$ cat src/rtl/seg_display_scan.sv
// Four-digit MM.SS seven-segment scan driver: synchronizes divider square waves,
// steps one digit per scan transition, and blanks the adjusted field at the blink rate.
module seg_display_scan #(
    parameter bit ACTIVE_LOW = 1'b1
) (
    input  logic       clk,
    input  logic       rst,
    input  logic       scan_tgl,
    input  logic       blink_tgl,
    input  logic [5:0] minutes,
    input  logic [5:0] seconds,
    input  logic       adj,
    input  logic       sel,
    output logic [3:0] an,
    output logic [6:0] seg,
    output logic       dp
);

    logic       s1, s2, s3;
    logic       b1, b2;
    logic       scan_pulse;
    logic       blink_on;
    logic [1:0] idx;
    logic       valid;
    logic [5:0] shadow_min;
    logic [5:0] shadow_sec;
    logic [5:0] field;
    logic [2:0] tens;
    logic [3:0] ones;
    logic [3:0] digit;
    logic       blank;

    function automatic logic [5:0] clamp59(input logic [5:0] v);
        return (v > 6'd59) ? 6'd59 : v;
    endfunction

    // Constant divide by ten over the 0-59 range only.
    function automatic logic [2:0] tens_of(input logic [5:0] v);
        if (v >= 6'd50) return 3'd5;
        if (v >= 6'd40) return 3'd4;
        if (v >= 6'd30) return 3'd3;
        if (v >= 6'd20) return 3'd2;
        if (v >= 6'd10) return 3'd1;
        return 3'd0;
    endfunction

    function automatic logic [3:0] ones_of(input logic [5:0] v, input logic [2:0] t);
        return 4'(v - ({t, 3'b000} + {2'b00, t, 1'b0}));
    endfunction

    function automatic logic [6:0] seg_decode(input logic [3:0] d);
        case (d)
            4'd0:    return 7'h3F;
            4'd1:    return 7'h06;
            4'd2:    return 7'h5B;
            4'd3:    return 7'h4F;
            4'd4:    return 7'h66;
            4'd5:    return 7'h6D;
            4'd6:    return 7'h7D;
            4'd7:    return 7'h07;
            4'd8:    return 7'h7F;
            4'd9:    return 7'h6F;
            default: return 7'h00;
        endcase
    endfunction

    assign scan_pulse = s2 ^ s3;
    assign blink_on   = b2;

    // Synchronizers, scan index and frame-start shadow capture
    always_ff @(posedge clk) begin
        if (rst) begin
            s1         <= 1'b0;
            s2         <= 1'b0;
            s3         <= 1'b0;
            b1         <= 1'b0;
            b2         <= 1'b0;
            idx        <= 2'd3;
            valid      <= 1'b0;
            shadow_min <= 6'd0;
            shadow_sec <= 6'd0;
        end else begin
            s1 <= scan_tgl;
            s2 <= s1;
            s3 <= s2;
            b1 <= blink_tgl;
            b2 <= b1;
            if (scan_pulse) begin
                idx <= idx + 2'd1;
                if (idx == 2'd3) begin
                    shadow_min <= clamp59(minutes);
                    shadow_sec <= clamp59(seconds);
                    valid      <= 1'b1;
                end
            end
        end
    end

    always_comb begin
        field = idx[1] ? shadow_min : shadow_sec;
        tens  = tens_of(field);
        ones  = ones_of(field, tens);
        digit = idx[0] ? {1'b0, tens} : ones;
        blank = adj && blink_on && (idx[1] != sel);
    end

    // Output register stage
    always_ff @(posedge clk) begin
        if (rst || !valid) begin
            an  <= {4{ACTIVE_LOW}};
            seg <= {7{ACTIVE_LOW}};
            dp  <= ACTIVE_LOW;
        end else begin
            an  <= (4'b0001 << idx) ^ {4{ACTIVE_LOW}};
            seg <= (blank ? 7'h00 : seg_decode(digit)) ^ {7{ACTIVE_LOW}};
            dp  <= (idx == 2'd2) ^ ACTIVE_LOW;
        end
    end

endmodule

$ cat config.mk
export PLATFORM = asap7
export DESIGN_NAME = seg_display_scan
export DESIGN_NICKNAME = d
export VERILOG_FILES = /design/src/rtl/seg_display_scan.sv
export SDC_FILE = /design/constraint.sdc
export NUM_CORES = 1
export LEC_CHECK = 0
export BUFFER_PORTS_ARGS = -buffer_cell BUFx2_ASAP7_75t_R
export CORE_ASPECT_RATIO = 0.75
export CORE_UTILIZATION = 50
export CORNER = TC
export CTS_CLUSTER_DIAMETER = 50
export DETAILED_ROUTE_END_ITERATION = 16
export GPL_TIMING_DRIVEN = 0
export PLACE_DENSITY = 0.72
export SLEW_MARGIN = 20
export SYNTH_ARGS = -nofsm -noshare
export SYNTH_HDL_FRONTEND = slang
export SYNTH_SLANG_ARGS = --single-unit
$ cat constraint.sdc
# times in ps, capacitances in fF
create_clock -name clk -period 471 [get_ports clk]
set_input_delay 94.2 -clock clk [delete_from_list [all_inputs] [get_ports clk]]
set_output_delay 94.2 -clock clk [all_outputs]
set_load 2 [all_outputs]
==> flow_summary.toml, run 1 <==
[drt]
dr.max_layer_used = "M5"
drt_iter0_drc = 58
wl_m3_um = 194
vias_per_cell = 6.56
drc = 0
wl_m2_um = 201
wl_m4_um = 31
drt-total-wl_um = 444
vias = 1895
dr.pass1.iters = 3
routedWlPerCell_um = 1.54
detail-route-antenna-nets = 0

[yosys]
yosysMostFrequentCell = "DFFHQNx1"
synth_commonest_cells = "31 x DFFHQNx1, 21 x INVx1, 20 x AO21x1"
ys_seq_elements = 31
synth_warnings = 1
syn_inst = 208
synthArstFlopShare = 0
syn_area_um2 = 25.9
syn_nets = 226
yosysUniqueCellTypes = 32
syn_area_per_cell_um2 = 0.124
seq_area_frac_synth = 0.349
synth_area_leaders = "DFFHQNx1 35%, AO21x1 6.8%, OA211x2 6.3%"
synth_top_area_share = 0.349
yosys.area.top_type = "DFFHQNx1"
synth_flop_cell = "DFFHQNx1"

[critical_path]
setup.worst_path.class = "reg2reg"
cp.required_ps = 511
worstSetupStartpointType = "flip-flop"
path_max_fanout = 10
end_kind = "flip-flop"
ff2ff_path_depth = 10
cp.arrival_ps = 410

[place]
dp_hpwl_um = 343
io_buffers = 29
place.gp.congestion = 0.510

[floorplan]
rows = 22
pin_count = 30
dieArea_um2 = 84.9
die_h_um = 8.23
die_x_um = 10.3
core_region_area_um2 = 49.1
initial_utilization = 0.528

[power_and_ir_drop]
p_leak_nw = 28.2
swShare = 0.309
intPower_mw = 0.142
ir_drop_uv = 2180
combPwrFrac = 0.333
seq_power_share = 0.425
clkPwrFrac = 0.242
switchingPower_mw = 0.0634
p_per_area_nw_per_um2 = 6850

[timing]
setup-violations-final = 0
clock_skew_ps = 3.66
min_period_ps = 370
max_freq_ghz = 2.70
hold_viol_final = 0
min_period_over_period = 0.786
worstMarginPinSlew_ps = 73.0
rsz0062_at_grt = "no"
drv_slew = 0
tns_ps = 0
slew-limit-headroom = 0.772

[clocking]
cts_num_sinks = 31
ctsRootBufferMaster = "BUFx2"
max-clock-path-buffers = 2
cts_tree = "built"
clkLatencyLatePin_ps = 50
htreeDepth = 2
postCtsSetupBuffers = 0
holdBufCountCts = 0
clkTransAtPathRegs_ps = 29
post_cts_resized = 0
numCtsBuffers = 5

[worst_hold_path]
min_path_type = "reg2reg"
holdPathStages = 1

[flow_run]
cap_violations = 0

[run_status]
outcome = "completed"

[layout]
final_layout_size_suffix_gt1_frac = 0.469
final_util = 0.611
antenna_cells = 0
syn_to_final_growth_pct = 15.9
fillers = 275
finalNetCount = 262

[grt]
grt_usage = 0.0677
grt-ovfl-total = 0
grt_pass1_vias = 1776
grt_pass1_wl_um = 747
grt_max_degree = 11
[power by group through the flow]
stage	logic [mW]	clock network, mW	registers, mW
after floorplan	0.0590	0	0.0901
after global routing	0.0714	0.0523	0.0875
after detailed placement	0.0683	0	0.0906
after CTS	0.0685	0.0501	0.0873
final	0.0685	0.0497	0.0873
after global placement	0.0681	0	0.0906
[metal layers]
metal	vias to the layer above	track usage
M5	0	0.0259
M4	20	0.0285
M1	798	-
M7	-	0
M6	0	0
M3	86	0.124
M2	991	0.154
[cells by family (layout without fill, tap and decap cells)]
logic type      count (synthesis)  in the layout  synth area share
xor+xnor                        3              3            0.0186
flops                          31             31             0.349
simple gates                   74             74             0.266
compound gates                 65             65             0.285
buf+inv                        35             72            0.0816
[worst max-delay path, stage by stage (launching register included)]
cell	delay (ps)
DFFHQNx1	73
BUFx6f	32
AND2x2	26
AO21x1	22
BUFx2	30
AO21x1	27
AO221x2	37
AOI22x1	32
XNOR2x2	43
AOI22x1	14
OR2x2	21
[flip-flops by register name, indices dropped and copies added (netlist names), 2 cells and up]
register,count
shadow_sec,6
seg,7
an,3
idx,2
shadow_min,6
[path summary, 6_finish.rpt]
| kind | startpoint | endpoint | slack [ps] |
|---|---|---|---|
| worst max-delay path | idx[1] | seg[1] | 101 |
| worst min-delay path | b1 | b2 | 49 |
| worst max register to register | idx[1] | seg[1] | 101 |
| worst min register to register | b1 | b2 | 49 |
[layout by cell type (no fill, tap or decap), drive strengths merged]
cell,instances
AND2,16
AND3,5
AND4,6
AO21,25
AO211,1
AO22,1
AO221,2
AO31,2
AOI21,6
AOI22,2
BUF,50
DFFHQN,31
INV,22
NAND2,13
NOR2,8
OA21,10
OA211,14
OA31,1
OAI21,1
OR2,6
OR3,10
OR4,9
OR5,1
XNOR2,3
[per-stage QoR]
stage	instance area, um2	worst slack (ps)	hold WS, ps	instances	power [mW]
after global routing	30.0	90.7	51.0	289	0.211
after CTS	30.0	102	49.0	289	0.206
after detailed placement	29.3	105	49.5	281	0.159
after global placement	29.3	106	48.9	281	0.159
after floorplan	25.9	126	48.9	208	0.149
final	30.0	101	48.8	289	0.206
[area by class of cell]
class / count / area (um2) / area share
inverter: 22 / 0.977 / 0.0326
tap: 44 / 1.28 / 0.0428
clock buffer: 8 / 0.714 / 0.0238
sequential: 31 / 9.04 / 0.301
buffer: 13 / 1.14 / 0.0379
timing repair buffer: 29 / 2.11 / 0.0705
multi-input combinational: 142 / 14.7 / 0.491
(Power assumes the default switching activity.)
==> inputs of run 2 (changes only) <==
- ABC_AREA: not set -> 1
- PLACE_DENSITY: 0.72 -> 0.74
- clock period: 471 -> 340 ps (I/O delays scaled with it)
==> run 2 against run 1 <==
The run now ends with negative setup slack unresolved; sequential share of layout area decreased by 3.5 points; fmax is 1.1% lower; core utilization rose by 3.3 points; critical path depth increased by 2; routed wire length is 2.7% higher; clock skew up 0.44 ps.
==> flow_summary.toml, run 2 <==
[timing]
hold_viol_final = 0
worstMarginPinSlew_ps = 87.4
slew-limit-headroom = 0.727
min_period_ps = 374
drv_slew = 0
setup-violations-final = 7
clock_skew_ps = 4.10
whs_ps = 31.2
rsz0062_at_grt = "yes"
max_freq_ghz = 2.67
min_period_over_period = 1.10
setup_ws_ps = -34.3

[critical_path]
slowest_stage = "DFFHQNx1"
setup.worst_path.class = "reg2reg"
cpMostUsedCell = "OAI21x1"
worstPathCellList = "BUFx12 > NAND2x2 > OAI21x1 > NAND2x2 > OAI21x1 > OAI21x1 > BUFx3 > AOI21x1 > XOR2x2 > NOR2x2 > AOI21x1 > NAND2x1"
end_kind = "flip-flop"
cp.arrival_ps = 412
cp.required_ps = 378
path_max_fanout = 9
worstSetupStartpointType = "flip-flop"
slowest_delay_ps = 62

[place]
postPlaceCellArea_um2 = 30.6
place.gp.congestion = 0.513
io_buffers = 28
dp_hpwl_um = 345

[clocking]
htreeDepth = 2
numCtsBuffers = 5
cts_num_sinks = 31
clkTransAtPathRegs_ps = 32
ctsRootBufferMaster = "BUFx2"
max-clock-path-buffers = 2
cts_tree = "built"
clkLatencyLatePin_ps = 51

[yosys]
yosys.area.top_type = "DFFHQNx1"
synth_commonest_cells = "37 x INVx1, 32 x NAND2x1, 31 x DFFHQNx1"
syn_inst = 224
syn_area_per_cell_um2 = 0.121
synthArstFlopShare = 0
syn_nets = 242
seq_area_frac_synth = 0.332
syn_area_um2 = 27.2
synth_top_area_share = 0.332
synth_area_leaders = "DFFHQNx1 33%, NAND2x1 10%, OAI21x1 9.9%"
synth_flop_cell = "DFFHQNx1"
yosysUniqueCellTypes = 26
yosysMostFrequentCell = "INVx1"
synth_warnings = 1
ys_seq_elements = 31

[layout]
antenna_cells = 0
fin_area_um2 = 33.9
largest_register_ffs = 7
mostFrequentLayoutCells = "38 x BUFx2, 33 x INVx1, 31 x DFFHQNx1, 29 x NAND2x1, 23 x OAI21x1"
final_common_cell = "BUFx2"
final_layout_size_suffix_gt1_frac = 0.404
fillers = 311
reg.largest.list = "seg: 7 flops, shadow_min: 6 flops, shadow_sec: 6 flops"
finalNetCount = 299
regMostFlops = "seg"
syn_to_final_growth_pct = 24.7

[drt]
drt_iter0_drc = 22
detail-route-antenna-nets = 0
wl_m4_um = 39
drt-total-wl_um = 456
routedWlPerCell_um = 1.39
vias = 1936
wl_m3_um = 202
dr.pass1.iters = 2
drc = 0
wl_m2_um = 197
vias_per_cell = 5.90

[floorplan]
pin_count = 30
core_region_area_um2 = 52.6
die_x_um = 10.5
initial_utilization = 0.516
rows = 23
die_h_um = 8.39
dieArea_um2 = 88.2

[grt]
grt_pass1_vias = 1843
grt_max_degree = 11
grt_pass1_wl_um = 788
grt_usage = 0.0711
grt-ovfl-total = 0

[worst_hold_path]
min_path_type = "in2reg"

[run_status]
violations = "negative setup slack"
outcome = "finished with violations"

[power_and_ir_drop]
p_leak_nw = 32.1
ir_drop_uv = 3710
p_per_area_nw_per_um2 = 10500

[flow_run]
cap_violations = 0
-- run 2: cell types whose count changed after synthesis, sizes merged, moves of 10 or more --
cell / before / now
AND2: 16 / 6
AO21: 25 / 4
INV: 22 / 38
NAND2: 13 / 39
NOR2: 8 / 21
OAI21: 1 / 23
-- run 2: routing by layer --
layer,up-vias,global-route usage,share of wire
M5,0,0.0240,0.035
M2,1003,0.167,0.43
M4,18,0.0274,0.086
M6,0,0,0
M7,-,0,0
M3,93,0.130,0.44
M1,822,-,-
-- run 2: final cells by class --
type                            instances  area (um2)  area share
Buffer                                  8       0.889      0.0262
Sequential cell                        31        9.04       0.267
Inverter                               38        1.74      0.0512
Tap cell                               46        1.34      0.0396
Clock buffer                            8        1.04      0.0305
Multi-Input combinational cell        147        15.8       0.466
Timing Repair Buffer                   50        4.08       0.120
-- run 2: worst max-delay path: cells and delay by family, from the launching register on --
kind / cells / cell delay, ps
AOI/OAI and AO/OA: 5 / 113
xor gates and xnor gates: 1 / 33
buffers and inverters: 2 / 65
DFF: 1 / 62
and+or+nand+nor: 4 / 82
-- run 2: worst paths after layout --
kind,end,slack (ps),startpoint,cells after the start
setup / recovery,seg[1],-34,idx[1],12
hold / removal,b1,31,blink_tgl,2
setup reg to reg,seg[1],-34,idx[1],12
hold reg to reg,b2,48,b1,1
-- run 2: through the flow --
stage                util  power (mW)  std cells  setup slack, ps  setup TNS (ps)
finish              0.644       0.355        328            -34.3            -226
global route        0.644       0.366        328            -49.4            -324
CTS                 0.640       0.352        326            -36.6            -227
detailed placement  0.581       0.243        298            -55.4            -351
global placement    0.581       0.242        298            -55.7            -353
floorplan               -       0.230        224            -31.9            -176
-- run 2: cell families after synthesis --
logic type,count (synthesis),synth area share
xor gates and xnor gates,5,0.0295
and+or+nand+nor,85,0.305
buffers and inverters,46,0.0954
AOI/OAI and AO/OA,57,0.238
DFF,31,0.332
-- run 2: power by group --
part / internal (mW) / total [mW] / switching (mW)
Combinational: 0.0615 / 0.141 / 0.0792
Clock: 0.0547 / 0.0943 / 0.0396
Sequential: 0.117 / 0.120 / 0.00298
-- run 2: what timing repair did --
action	4_1_cts	5_1_grt
setup buffers	20	2
pin swaps	17	11
gates resized for setup	8	1
setup endpoints to repair	7	7
hold buffers	0	0
==> inputs of run 3 (changes only) <==
- ABC_AREA: 1 -> not set
- CTS_BUF_LIST: not set -> BUFx8_ASAP7_75t_R
- PLACE_DENSITY: 0.74 -> 0.75
==> run 3 against run 2 <==
The flow still finishes with violations (negative setup slack); die area fell by 3.8%; design area fell by 5.1%; sequential share of layout area rose by 1.4 points; register-to-register slack improved by 24 ps; global-route usage rose by 0.20 points; critical path depth fell by 2; largest power group is now registers.
==> flow_summary.toml, run 3 (synthesized netlist as in run 1, its figures left out) <==
[worst_hold_path]
hp-start = "blink_tgl"
min_path_type = "in2reg"
worstHoldEndpoint = "b1"
holdPathStages = 2

[floorplan]
die_h_um = 8.23
initial_utilization = 0.528
die_x_um = 10.3
dieArea_um2 = 84.9
pin_count = 30
core_region_area_um2 = 49.1
rows = 22

[critical_path]
r2r_start = "idx[1]"
cp.arrival_ps = 394
slowest_delay_ps = 67
ff2ff_path_depth = 10
setup.worst_path.class = "reg2reg"
rrSetupSlack_ps = -10
worstPathCellList = "BUFx6f > AND2x4 > AO21x2 > BUFx6f > OA211x2 > OA21x2 > AO211x2 > OR3x1 > OR2x2 > AO21x2"
path_max_fanout = 7
reg2reg_to = "seg[0]"
worstSetupStartpointType = "flip-flop"
slowest_stage = "DFFHQNx1"
end_kind = "flip-flop"
cp.required_ps = 384
cp-startpoint = "idx[1]"

[layout]
syn_to_final_growth_pct = 24.3
regArea_um2 = 9.04
regMostFlops = "seg"
fillers = 283
final_layout_size_suffix_gt1_frac = 0.502
finalNetCount = 276
largest_register_ffs = 7
final_cells = 303
final_common_cell = "BUFx2"
fin_area_um2 = 32.2
reg.largest.list = "seg: 7 flops, shadow_min: 6 flops, shadow_sec: 6 flops"
multi_input_area_um2 = 14.8
final_util = 0.656
antenna_cells = 0
mostFrequentLayoutCells = "36 x BUFx2, 31 x DFFHQNx1, 21 x INVx1, 20 x AO21x1, 15 x AND2x2"

[drt]
detail-route-antenna-nets = 0
drt-total-wl_um = 474
vias_per_cell = 6.41
drt_iter0_drc = 32
dr.pass1.iters = 3
wl_m4_um = 37
drc = 0
routedWlPerCell_um = 1.56
vias = 1943
wl_m2_um = 208
wl_m3_um = 214

[power_and_ir_drop]
p_per_area_nw_per_um2 = 10400
ir_drop_uv = 3910
finalPower_mw = 0.334
p_leak_nw = 32.3

[place]
io_buffers = 29
dp.cells = 281
dp_slack_ps = -21.5
place.gp.congestion = 0.506
dp_hpwl_um = 349
postPlaceCellArea_um2 = 29.3

[clocking]
max-clock-path-buffers = 2
ctsRootBufferMaster = "BUFx8"
cts_tree = "built"
htreeDepth = 2
numCtsBuffers = 5
cts_num_sinks = 31
clkTransAtPathRegs_ps = 14
holdBufCountCts = 0
clkLatencyLatePin_ps = 46

[grt]
grt_pass1_wl_um = 815
grt_max_degree = 11
grt-ovfl-total = 0
grt_usage = 0.0731
grt_pass1_vias = 1873

[timing]
tns_ps = -38.5
clock_skew_ps = 2.08
slew-limit-headroom = 0.807
rsz0062_at_grt = "yes"
min_period_ps = 350
hold_viol_final = 0
setup_ws_ps = -10.3
min_period_over_period = 1.03
setup-violations-final = 5
worstMarginPinSlew_ps = 61.6
max_freq_ghz = 2.85
drv_slew = 0
whs_ps = 40.1

[run_status]
outcome = "finished with violations"
violations = "negative setup slack"

[flow_run]
cap_violations = 0
==> run 3: cell count changes in the layout (fill, tap and decap cells not counted), moves of 6 or more <==
| cell | change |
|---|---|
| NAND2x1 | -17 |
| AND2x2 | +9 |
| BUFx3 | -9 |
| OA211x2 | +9 |
| NAND2x2 | -9 |
| AOI21x1 | -6 |
| BUFx8 | +6 |
| NOR2x1 | -11 |
| OAI21x1 | -22 |
| AO21x1 | +16 |
| INVx1 | -12 |
==> run 3: per-layer routing <==
metal / GRT usage / part of all wire
M7: 0 / 0
M6: 0 / 0
M5: 0.0213 / 0.027
M4: 0.0234 / 0.078
M3: 0.138 / 0.45
M2: 0.174 / 0.44
==> run 3: worst max-delay path, delay by kind of cell, from the launching register on <==
family          cells  cell delay, ps
buf+inv             2              50
simple gates        3              87
flops               1              67
compound gates      5             141
==> run 3: repair_timing <==
action / 4_1_cts / 5_1_grt
setup buffers: 11 / 2
resized for setup: 5 / 2
hold endpoints to repair: 0 / 0
endpoints found under the setup margin: 7 / 7
pin swaps: 13 / 7
cloned: 1 / 0
==> run 3: report_power, final <==
part,switching [mW],internal [mW]
sequential,0.00464,0.118
combinational,0.0510,0.0596
clock,0.0391,0.0615
total,0.0947,0.239
==> run 3: cell type report <==
type / instances / share of cell area
well taps: 44 / 0.0399
clock inverters: 2 / 0.00408
flip-flops and latches: 31 / 0.281
plain buffers: 13 / 0.0417
inverters: 22 / 0.0304
repair buffers: 43 / 0.111
multi-input cells: 142 / 0.460
clock buffers: 6 / 0.0326
==> run 3: how the worst max path moves through the flow <==
stage | endpoint | cells past startpoint
2_1_floorplan | seg[0] | 10
5_1_grt | seg[0] | 10
3_5_place_dp | seg[0] | 9
6_report | seg[0] | 10
4_1_cts | seg[0] | 10
3_3_place_gp | seg[0] | 9
